===== src/rtl/ws_pixel_capture.sv =====
// rtl/ws_pixel_capture.sv - pixel capture and pass-through stage for a WS2812-style LED chain
//
// Captures the first NUM_PIXELS*BITS_PER_PIXEL decoded bits of each frame into a
// shadow register and forwards every later bit downstream. On the frame-reset gap
// the shadow is latched to o_pixels, or a frame error is flagged if capture was partial.
//
// Ports:
//   clk, rst_n     clock, synchronous active-low reset
//   i_bit/i_valid  decoded bit and its 1-cycle qualifier
//   i_treset       1-cycle reset/latch gap strobe
//   o_fwd_enable   1-cycle strobe, o_fwd_bit valid for downstream
//   o_fwd_bit      forwarded bit value (held between strobes)
//   o_fwd_treset   treset propagated downstream
//   o_pixels       latched pixel words, pixel 0 in the LSB word
//   o_latch        o_pixels updated this cycle
//   o_frame_err    frame ended while capture was incomplete
//   o_busy         capture in progress
module ws_pixel_capture #(
  parameter int BITS_PER_PIXEL = 24,
  parameter int NUM_PIXELS     = 1,
  parameter bit MSB_FIRST      = 1'b1
) (
  input  logic                                 clk,
  input  logic                                 rst_n,
  input  logic                                 i_bit,
  input  logic                                 i_valid,
  input  logic                                 i_treset,
  output logic                                 o_fwd_enable,
  output logic                                 o_fwd_bit,
  output logic                                 o_fwd_treset,
  output logic [NUM_PIXELS*BITS_PER_PIXEL-1:0] o_pixels,
  output logic                                 o_latch,
  output logic                                 o_frame_err,
  output logic                                 o_busy
);

  localparam int BW    = (BITS_PER_PIXEL > 1) ? $clog2(BITS_PER_PIXEL) : 1;
  localparam int PW    = (NUM_PIXELS > 1) ? $clog2(NUM_PIXELS) : 1;
  localparam int TOTAL = NUM_PIXELS * BITS_PER_PIXEL;

  localparam logic [1:0] ST_IDLE    = 2'd0;
  localparam logic [1:0] ST_CAPTURE = 2'd1;
  localparam logic [1:0] ST_PASS    = 2'd2;

  localparam logic [BW-1:0] BIT_LAST = BW'(BITS_PER_PIXEL - 1);
  localparam logic [PW-1:0] PIX_LAST = PW'(NUM_PIXELS - 1);

  logic [1:0]       state;
  logic [BW-1:0]    bit_idx;
  logic [PW-1:0]    pix_idx;
  logic [TOTAL-1:0] shadow;
  logic [BW-1:0]    wr_bit;

  // Bit position inside the current word; counters sit at 0 in IDLE, so the
  // first bit of a frame lands at index 0 through the same path.
  assign wr_bit = MSB_FIRST ? (BIT_LAST - bit_idx) : bit_idx;
  assign o_busy = (state == ST_CAPTURE);

  always_ff @(posedge clk) begin
    if (!rst_n) begin
      state        <= ST_IDLE;
      bit_idx      <= '0;
      pix_idx      <= '0;
      shadow       <= '0;
      o_fwd_enable <= 1'b0;
      o_fwd_bit    <= 1'b0;
      o_fwd_treset <= 1'b0;
      o_pixels     <= '0;
      o_latch      <= 1'b0;
      o_frame_err  <= 1'b0;
    end else begin
      o_fwd_enable <= 1'b0;
      o_fwd_treset <= 1'b0;
      o_latch      <= 1'b0;
      o_frame_err  <= 1'b0;

      // treset has priority: a bit arriving in the same cycle is dropped.
      if (i_treset) begin
        o_fwd_treset <= 1'b1;
        bit_idx      <= '0;
        pix_idx      <= '0;
        state        <= ST_IDLE;
        if (state == ST_PASS) begin
          o_pixels <= shadow;
          o_latch  <= 1'b1;
        end else if (state == ST_CAPTURE) begin
          o_frame_err <= 1'b1;
        end
      end else if (i_valid) begin
        if (state == ST_PASS) begin
          o_fwd_enable <= 1'b1;
          o_fwd_bit    <= i_bit;
        end else begin
          // Constant-index decoder keeps the write free of variable part-selects.
          for (int p = 0; p < NUM_PIXELS; p++) begin
            for (int b = 0; b < BITS_PER_PIXEL; b++) begin
              if (pix_idx == PW'(p) && wr_bit == BW'(b)) begin
                shadow[p*BITS_PER_PIXEL + b] <= i_bit;
              end
            end
          end
          if (bit_idx == BIT_LAST) begin
            bit_idx <= '0;
            if (pix_idx == PIX_LAST) begin
              pix_idx <= '0;
              state   <= ST_PASS;
            end else begin
              pix_idx <= pix_idx + 1'b1;
              state   <= ST_CAPTURE;
            end
          end else begin
            bit_idx <= bit_idx + 1'b1;
            state   <= ST_CAPTURE;
          end
        end
      end
    end
  end

endmodule


===== config.mk =====
export PLATFORM = ihp-sg13g2
export DESIGN_NAME = ws_pixel_capture
export DESIGN_NICKNAME = d
export VERILOG_FILES = /design/src/rtl/ws_pixel_capture.sv
export SDC_FILE = /design/constraint.sdc
export NUM_CORES = 1
export LEC_CHECK = 0
export ABC_AREA = 1
export ABC_CLOCK_PERIOD_IN_PS = 2100
export BUFFER_PORTS_ARGS = -buffer_cell sg13g2_buf_1
export CAP_MARGIN = 15
export CORE_MARGIN = 25
export CORE_UTILIZATION = 35
export DETAILED_ROUTE_END_ITERATION = 10
export SLEW_MARGIN = 15
export SYNTH_ARGS = -nofsm -noshare
export SYNTH_HDL_FRONTEND = slang
export SYNTH_SLANG_ARGS = --single-unit

===== constraint.sdc =====
create_clock -name clk -period 2.1 [get_ports clk]
set_input_delay 0.315 -clock clk [delete_from_list [all_inputs] [get_ports clk]]
set_output_delay 0.315 -clock clk [all_outputs]
set_load 0.005 [all_outputs]

# Word level (Yosys, flattened, before mapping)
# Cells that the tools add are included.
[op_classes]
n_addsub = 3
n_shift = 0
div_mod_pow = 0
order_cmp = 0
n_eq_ne = 26
n_bitwise = 5
reduce_logical = 57
mul = 0
n_mux = 7
[ops]
columns = ["op", "n"]
rows = [
  ["AND reduction 4 bit", 24],
  ["== test 5 bit (second input constant)", 9],
  ["== test 5 x 4 -> 1 bit (second input constant)", 8],
  ["logical AND 1 bit", 24],
  ["== test 5 x 3 -> 1 bit (second input constant)", 4],
  ["== test 5 x 2 -> 1 bit (second input constant)", 2],
  ["AND reduction 2 bit", 3],
  ["AND reduction 3 bit", 2],
  ["OR reduction 3 bit", 2],
  ["adder 5 x 1 -> 5 bit (second input constant)", 1],
  ["== test 5 x 1 -> 1 bit (second input constant)", 1],
  ["logical NOT 5 bit", 1],
  ["2-to-1 mux 5 bit", 1],
  ["NOT 1 bit", 5],
  ["subtractor 5 bit (first input constant)", 1],
  ["2-to-1 mux 1 bit", 4],
  ["2-to-1 mux 2 bit", 2],
  ["== test 2 x 1 -> 1 bit (second input constant)", 1],
  ["== test 2 bit (second input constant)", 1],
  ["OR reduction 2 bit", 1],
  ["adder 1 bit (second input constant)", 1],
]
[word_totals]
romBits = 0
inputBits = 5
elab_cells = 131
out_inout_bits = 30
ff_bits = 61
ramBits = 0
latch_bits = 0
mem_count = 0

# Logic depth before layout (Yosys ltp)
# Gate-level depths: netlist (run 1).
[logic_depth]
ltp_word = 4
depth_mapped = 8
depth_no_buf = 7

# Worst setup path after synthesis (run 1)
# OpenSTA, ideal clock, no wires.
[synth_timing]
path_kind = "in2reg"
start = "input port i_valid"
end = "register shadow[17]"
required_ns = 1.981
n_path_buf = 1
setup_ns = 0.119
slack_ns = 1.123
stages = 8
arrival_ns = 0.858
path_cell_list = "inv_1 > nor2_1 > nand2_2 > nor2_2 > buf_8 > nand2_2 > nand2_1 > nor2b_2"
[synth_via]
elab_chain_cells = 1
[synth_rtl]
columns = ["element", "line", "text"]
rows = [
  ["from (decl)", "26", "input logic i_valid,"],
  ["AND reduction 4 bit (no line)", "n/a", ""],
  ["to (signal, indexed assignment)", "98", "shadow[p*BITS_PER_PIXEL + b] <= i_bit;"],
  ["to (decl)", "51", "logic [TOTAL-1:0] shadow;"],
]
# Every way passes these cells.
# A chain may end at the register's enable or synchronous reset.

# Worst setup path in the final report (run 1)
[layout_timing]
start = "register state[0]"
end = "register o_pixels[4]"
[layout_via]
elab_chain_cells = 2
[layout_rtl]
columns = ["element", "line", "text"]
rows = [
  ["from (decl)", "48", "logic [1:0] state;"],
  ["from (signal assigned)", "61", "state <= ST_IDLE;"],
  ["from (signal assigned)", "82", "state <= ST_IDLE;"],
  ["from (signal assigned)", "106", "state <= ST_PASS;"],
  ["== test 2 bit", "83", "if (state == ST_PASS) begin"],
  ["AND reduction 2 bit (no line)", "n/a", ""],
  ["to (signal assigned)", "84", "o_pixels <= shadow;"],
  ["to (decl)", "31", "output logic [NUM_PIXELS*BITS_PER_PIXEL-1:0] o_pixels,"],
]
# Every way passes these cells.

==> metrics.yaml, run 1 <==
run_status:
  outcome: "finished, violations left"
  violations: "max-fanout violations"
place:
  io_buffer_count: 34
  dpl.hpwl_um: 6730
  place_area_sq_um: 5860
  gp_congestion: 0.473
power_and_ir_drop:
  p_int_mw: 2.14
  swShare_pct: 14.5
  combPwrFrac_pct: 2.4
  seq_power_share_pct: 62.0
  p_leak_nw: 513
  pwr-share-clk_pct: 35.7
  ir_drop_mv: 5.40
  pwr_density_cell_nw_per_um2: 400
  p_sw_mw: 0.364
  p_total_mw: 2.51
critical_path:
  worstPathArrival_ns: 1.36
  r2r_start: "state[0]"
  path_class: "flop to flop"
  end_kind: "flop"
  r2r_slack_ns: 0.93
  critPathRequiredTime_ns: 2.30
  reg2reg_depth: 7
  start_kind: "flop"
  path_max_fanout: 8
  rr_endpoint: "o_pixels[4]"
sta:
  hold_viol_final: 0
  fin_setup_tns_ns: 0
  final_max_slew_viol_count: 0
  setup_viol: 0
  timing.hold.ws_ns: 0.224
  worst_slew_pin_slew_ns: 0.211
  period_minus_slack_ns: 1.17
  relSlewSlack_pct: 91.6
  drv_fanout: 1
  grt_setup_unrepaired: "no"
  clock_skew_ns: 0.00710
  fmax_ghz: 0.857
  post-route-period-util_pct: 55.6
worst_hold_path:
  min_from: "i_treset"
  hp-class: "input pin to flop"
  min_path_cells: 3
  min_to: "o_fwd_treset"
route:
  drt-initial-drc-count: 71
  drtAntennaViolNets: 0
  drcViolationCount: 0
  vias_per_cell: 4.93
  wire_per_inst_um: 18.6
  num_vias: 2259
  dr.pass1.iters: 4
  wl_um: 8500
synthesis:
  syn_area_per_cell_sq_um: 15.4
  ys_seq_area_share_pct: 56.5
  yosysWarnings: 1
  synthDistinctLibCells: 22
  syn_area_sq_um: 5210
  ys_ff_latch: 60
  synth_top_flop_cell: "dfrbpq_1"
  synth_cells: 339
die:
  fp-row-count: 31
  die_x_um: 172
  io_pins: 35
  n_tap_cell: 0
  core_area_sq_um: 14200
  initial_core_util_pct: 36.6
  die-area_sq_um: 29600
  die_h_um: 172
cts:
  clk_latency_ns: 0.33
  cts_setup_buffers: 0
  cts_buffer_depth: 2
  htreeDepth: 4
  post_cts_resized: 0
  cts-buffers-inserted: 17
  holdBufCountCts: 0
  ctsRootBufferMaster: "buf_4"
  clkTransAtPathRegs_ns: 0.03
  numClockSinks: 60
  cts_tree: "built"
run:
  maxCapViolCount: 0
global_route:
  grt_pass1_vias: 2417
  grt_pass1_wl_um: 14000
  antenna_found_initial: 0
  grt_start_max_net_pins: 17
  grt_use_total_pct: 4.25
  globalRoute.totalOverflow: 0
layout:
  finalInstanceArea_sq_um: 6270
  final_nets: 461
  n_antenna_cell: 0
  drive_gt1_share_pct: 7.21
  layout_common_cells: "dfrbpq_1, tiehi, nor2_1, nand2_1, buf_1"
  area_growth_pct: 20.5
synthesized netlist by cell type, drive strengths merged, types with 8 or more instances:
master,n,area share [%]
a21oi,35,6.1
nand2,59,8.6
nand3,24,4.2
buf,14,3.1
dfrbpq,60,56
inv,43,4.6
nor2b,8,1.6
o21ai,25,4.4
nor2,59,8.6
nor3,9,1.7
cell type report:
| class | instances | area, sq um |
|---|---|---|
| inverter | 43 | 241 |
| fill | 906 | 7960 |
| clock buffer | 17 | 392 |
| multi-input combinational | 221 | 1860 |
| sequential | 60 | 2940 |
| timing repair buffer | 53 | 385 |
| clock inverter | 4 | 21.8 |
| tie | 60 | 435 |
logic make-up (layout without fill, tap and decap cells):
family	count (synthesis)	count (layout)	synth area share (%)
compound gates	60	60	10.5
xor+xnor	2	2	0.558
buf+inv	57	117	7.74
flops	60	60	56.5
other cells	1	60	0.139
simple gates	159	159	24.6
power groups by stage:
stage	combinational, mW	clock, mW	sequential, mW
floorplan	0.0464	0	1.57
global route	0.0702	0.972	1.55
finish	0.0595	0.894	1.55
global placement	0.0575	0	1.57
CTS	0.0586	0.920	1.55
detailed placement	0.0583	0	1.57
sequential cells by signal, indices dropped and copies added, names as in the netlist:
name	cells
o_pixels	24
o_fwd_treset	1
bit_idx	5
o_latch	1
o_fwd_enable	1
o_frame_err	1
state	2
shadow	24
o_fwd_bit	1
layer usage:
metal | track usage [%] | wire length, um | vias up
Metal1 | - | - | 1302
Metal2 | 9.84 | 4360 | 942
Metal3 | 7.40 | 4050 | 15
Metal4 | 0 | 92 | 0
Metal5 | 0 | 0 | -
worst max path at each step:
stage | from | endpoint | slack [ns] | cells after the start
3_3_place_gp | i_valid | shadow[23] | 0.83 | 9
4_1_cts | state[0] | o_pixels[4] | 0.92 | 7
5_1_grt | state[1] | o_pixels[7] | 0.83 | 6
2_1_floorplan | i_valid | shadow[17] | 1.12 | 8
6_report | state[0] | o_pixels[4] | 0.93 | 7
3_5_place_dp | i_treset | o_pixels[4] | 0.79 | 7
metrics by stage:
| step | utilization [%] | instances | setup slack, ns |
|---|---|---|---|
| 6_report | 44.1 | 458 | 0.933 |
| 5_1_grt | 44.1 | 458 | 0.832 |
| 4_1_cts | 44.1 | 458 | 0.917 |
| 3_5_place_dp | 41.2 | 437 | 0.786 |
| 3_3_place_gp | 41.2 | 437 | 0.830 |
| 2_1_floorplan | - | 398 | 1.12 |
critical path, cell delays in order (launching register included):
cell and delay (ns):
dfrbpq_1 0.20, inv_4 0.04, nand2_2 0.09, nor2_2 0.15
buf_1 0.20, buf_1 0.19, o21ai_1 0.09, a21oi_1 0.08
No activity file was read; power rests on OpenSTA's default activity.
==> inputs of run 2 (changes only) <==
ABC_CLOCK_PERIOD_IN_PS = 1000   (was 2100)
clock period = 1 ns   (was 2.1 ns; I/O delays follow)
==> metrics.yaml, run 2 (synthesized netlist as in run 1, its figures left out) <==
run_status:
  outcome: "finished, violations left"  # unchanged
  violations: "max-fanout violations"  # unchanged
sta:
  setup_ws_ns: 0.0233  # was 0.933 ns
  period_minus_slack_ns: 0.977  # was 1.17 ns
  hold_viol_final: 0  # unchanged
  clock_skew_ns: 0.00308  # was 0.00710 ns
  grt_setup_unrepaired: "yes"  # was no
  fmax_ghz: 1.02  # was 0.857 GHz
  drv_fanout: 1  # unchanged
  post-route-period-util_pct: 97.7  # was 55.6%
  relSlewSlack_pct: 92.4  # was 91.6%
  worst_slew_pin_slew_ns: 0.190  # was 0.211 ns
  final_max_slew_viol_count: 0  # unchanged
  setup_viol: 0  # unchanged
  fin_setup_tns_ns: 0  # unchanged
route:
  drt-initial-drc-count: 117  # was 71
  wl_um: 9120  # was 8500 um
  drcViolationCount: 0  # unchanged
  num_vias: 2360  # was 2259
  wl_metal4_um: 17  # was 92 um
  vias_per_cell: 4.90  # was 4.93
  wl_metal2_um: 4860  # was 4360 um
  dr_wl_metal3_um: 4240  # was 4050 um
  drtAntennaViolNets: 0  # unchanged
  wire_per_inst_um: 18.9  # was 18.6 um
  dr.pass1.iters: 4  # unchanged
power_and_ir_drop:
  ir_drop_mv: 11.6  # was 5.40 mV
  pwr_density_cell_nw_per_um2: 799  # was 400 nW/um^2
  p_leak_nw: 499  # was 513 nW
layout:
  area_growth_pct: 27.7  # was 20.5%
  layout_common_cells: "buf_1, tiehi, dfrbpq_1"  # was dfrbpq_1, tiehi, nor2_1, nand2_1, buf_1
  drive_gt1_share_pct: 13.3  # was 7.21%
  layout_commonest_cell: "buf_1"
  reg.largest.list: "o_pixels: 24 flops, shadow: 24 flops, bit_idx: 5 flops"  # unchanged
  n_antenna_cell: 0  # unchanged
  fin_cells: 482  # was 458
  final_nets: 485  # was 461
cts:
  cts_buffer_depth: 2  # unchanged
  htreeDepth: 4  # unchanged
  clkTransAtPathRegs_ns: 0.03  # about the same
  numClockSinks: 60  # unchanged
  clk_latency_ns: 0.33  # about the same
  cts-buffers-inserted: 17  # unchanged
  cts_tree: "built"  # unchanged
  ctsRootBufferMaster: "buf_4"  # unchanged
critical_path:
  critical_path.top_delay_family: "simple AND/OR/NAND/NOR gates"  # was buffers and inverters
  path_cells: "inv_1 -> nand2_2 -> nor2_2 -> nand3_1 -> nand2_1 -> nand2_1 -> nor2_1"  # was inv_4 -> nand2_2 -> nor2_2 -> buf_1 -> buf_1 -> o21ai_1 -> a21oi_1
  worstPathArrival_ns: 1.19  # was 1.36 ns
  crit_top_cell: "nand2_1"  # was buf_1
  reg2reg_depth: 7  # unchanged
  slowest_stage: "dfrbpq_1"  # unchanged
  r2r_slack_ns: 0.02  # was 0.93 ns
  path_max_fanout: 4  # was 8
  path_class: "flop to flop"  # unchanged
  start_kind: "flop"  # unchanged
  critPathMaxStageDelay_ns: 0.20  # about the same
  critical_path_buf_inv_count: 1  # was 3
  r2r_start: "bit_idx[3]"  # was state[0]
  path_depth: 7  # unchanged
  crit_start: "bit_idx[3]"  # was state[0]
  end_kind: "flop"  # unchanged
  critPathRequiredTime_ns: 1.21  # was 2.30 ns
  cp-endpoint: "shadow[16]"  # was o_pixels[4]
  rr_endpoint: "shadow[16]"  # was o_pixels[4]
global_route:
  globalRoute.totalOverflow: 0  # unchanged
  metal3_usage_pct: 7.70  # was 7.40%
  grt_start_max_net_pins: 17  # unchanged
  grt_pass1_wl_um: 14700  # was 14000 um
  grt_pass1_vias: 2443  # was 2417
  antenna_found_initial: 0  # unchanged
  grt_util_metal4_pct: 0  # unchanged
  grt_util_metal2_pct: 10.4  # was 9.84%
  grt_use_total_pct: 4.46  # was 4.25%
  busiest_layer: "Metal2"  # unchanged
place:
  pre_cts_slack_ns: 0.0170  # was 0.786 ns
  dpl.hpwl_um: 7090  # was 6730 um
  io_buffer_count: 34  # unchanged
  gp_congestion: 0.477  # was 0.473
  post-place-cells: 454  # was 437
die:
  die-area_sq_um: 29600  # unchanged
  core_area_sq_um: 14200  # unchanged
  n_tap_cell: 0  # unchanged
  io_pins: 35  # unchanged
  die_x_um: 172  # unchanged
  die_h_um: 172  # unchanged
  initial_core_util_pct: 36.6  # unchanged
  fp-row-count: 31  # unchanged
run:
  maxCapViolCount: 0  # unchanged
worst_hold_path:
  hp-class: "input pin to flop"  # unchanged
[run 2: changes by cell type in the layout (fill, tap and decap cells not counted), moves of 6 or more]
cell,delta
buf_1,+8
buf_2,+6
buf_8,+8
nor2_1,-7
nor2_2,+7
[run 2: routing by layer]
layer,vias up,share of wire (%)
Metal5,-,0
Metal4,0,0.19
Metal3,8,47
Metal2,1000,53
Metal1,1352,-
[run 2: worst min path at each step]
stage | from | end | slack (ns) | depth (start not counted)
finish | i_treset | o_fwd_treset | 0.04 | 3
global route | i_treset | o_fwd_treset | 0.04 | 3
CTS | i_treset | o_fwd_treset | 0.03 | 3
detailed placement | shadow[7] | shadow[7] | 0.28 | 2
global placement | shadow[0] | shadow[0] | 0.28 | 2
floorplan | i_treset | o_fwd_treset | 0.25 | 2
[run 2: timing repair]
| item | in CTS | in global routing |
|---|---|---|
| hold buffers | 0 | 0 |
| resized for setup | 0 | 23 |
| setup endpoints to repair | 0 | 42 |
| setup buffers | 0 | 7 |
[run 2: worst reg2reg max path, stage by stage (launching register included)]
cell and delay [ns]:
dfrbpq_1 0.20, inv_1 0.10, nand2_2 0.12, nor2_2 0.14, nand3_1 0.14, nand2_1 0.05
nand2_1 0.05, nor2_1 0.05
[run 2: power by group]
group          internal, mW  switching (mW)  total [mW]
Combinational        0.0480           0.105       0.153
Sequential             3.26         0.00393        3.26
Clock                  1.21           0.679        1.89
Total                  4.52           0.787        5.31
[run 2: metrics by stage]
step / area (sq um) / hold WS, ns / power (mW) / util [%]
2_1_floorplan: 5630 / 0.253 / 3.39 / -
3_3_place_gp: 6080 / 0.280 / 3.43 / 42.7
3_5_place_dp: 6080 / 0.278 / 3.44 / 42.7
4_1_cts: 6490 / 0.0288 / 5.34 / 45.6
5_1_grt: 6650 / 0.0440 / 5.49 / 46.7
6_report: 6650 / 0.0377 / 5.31 / 46.7
[run 2: cell type report]
type	instances	area, sq um
clock inverter	4	21.8
multi-input combinational	221	1900
clock buffer	17	392
sequential	60	2940
inverter	43	245
fill	875	7580
tie	60	435
timing repair buffer	77	715
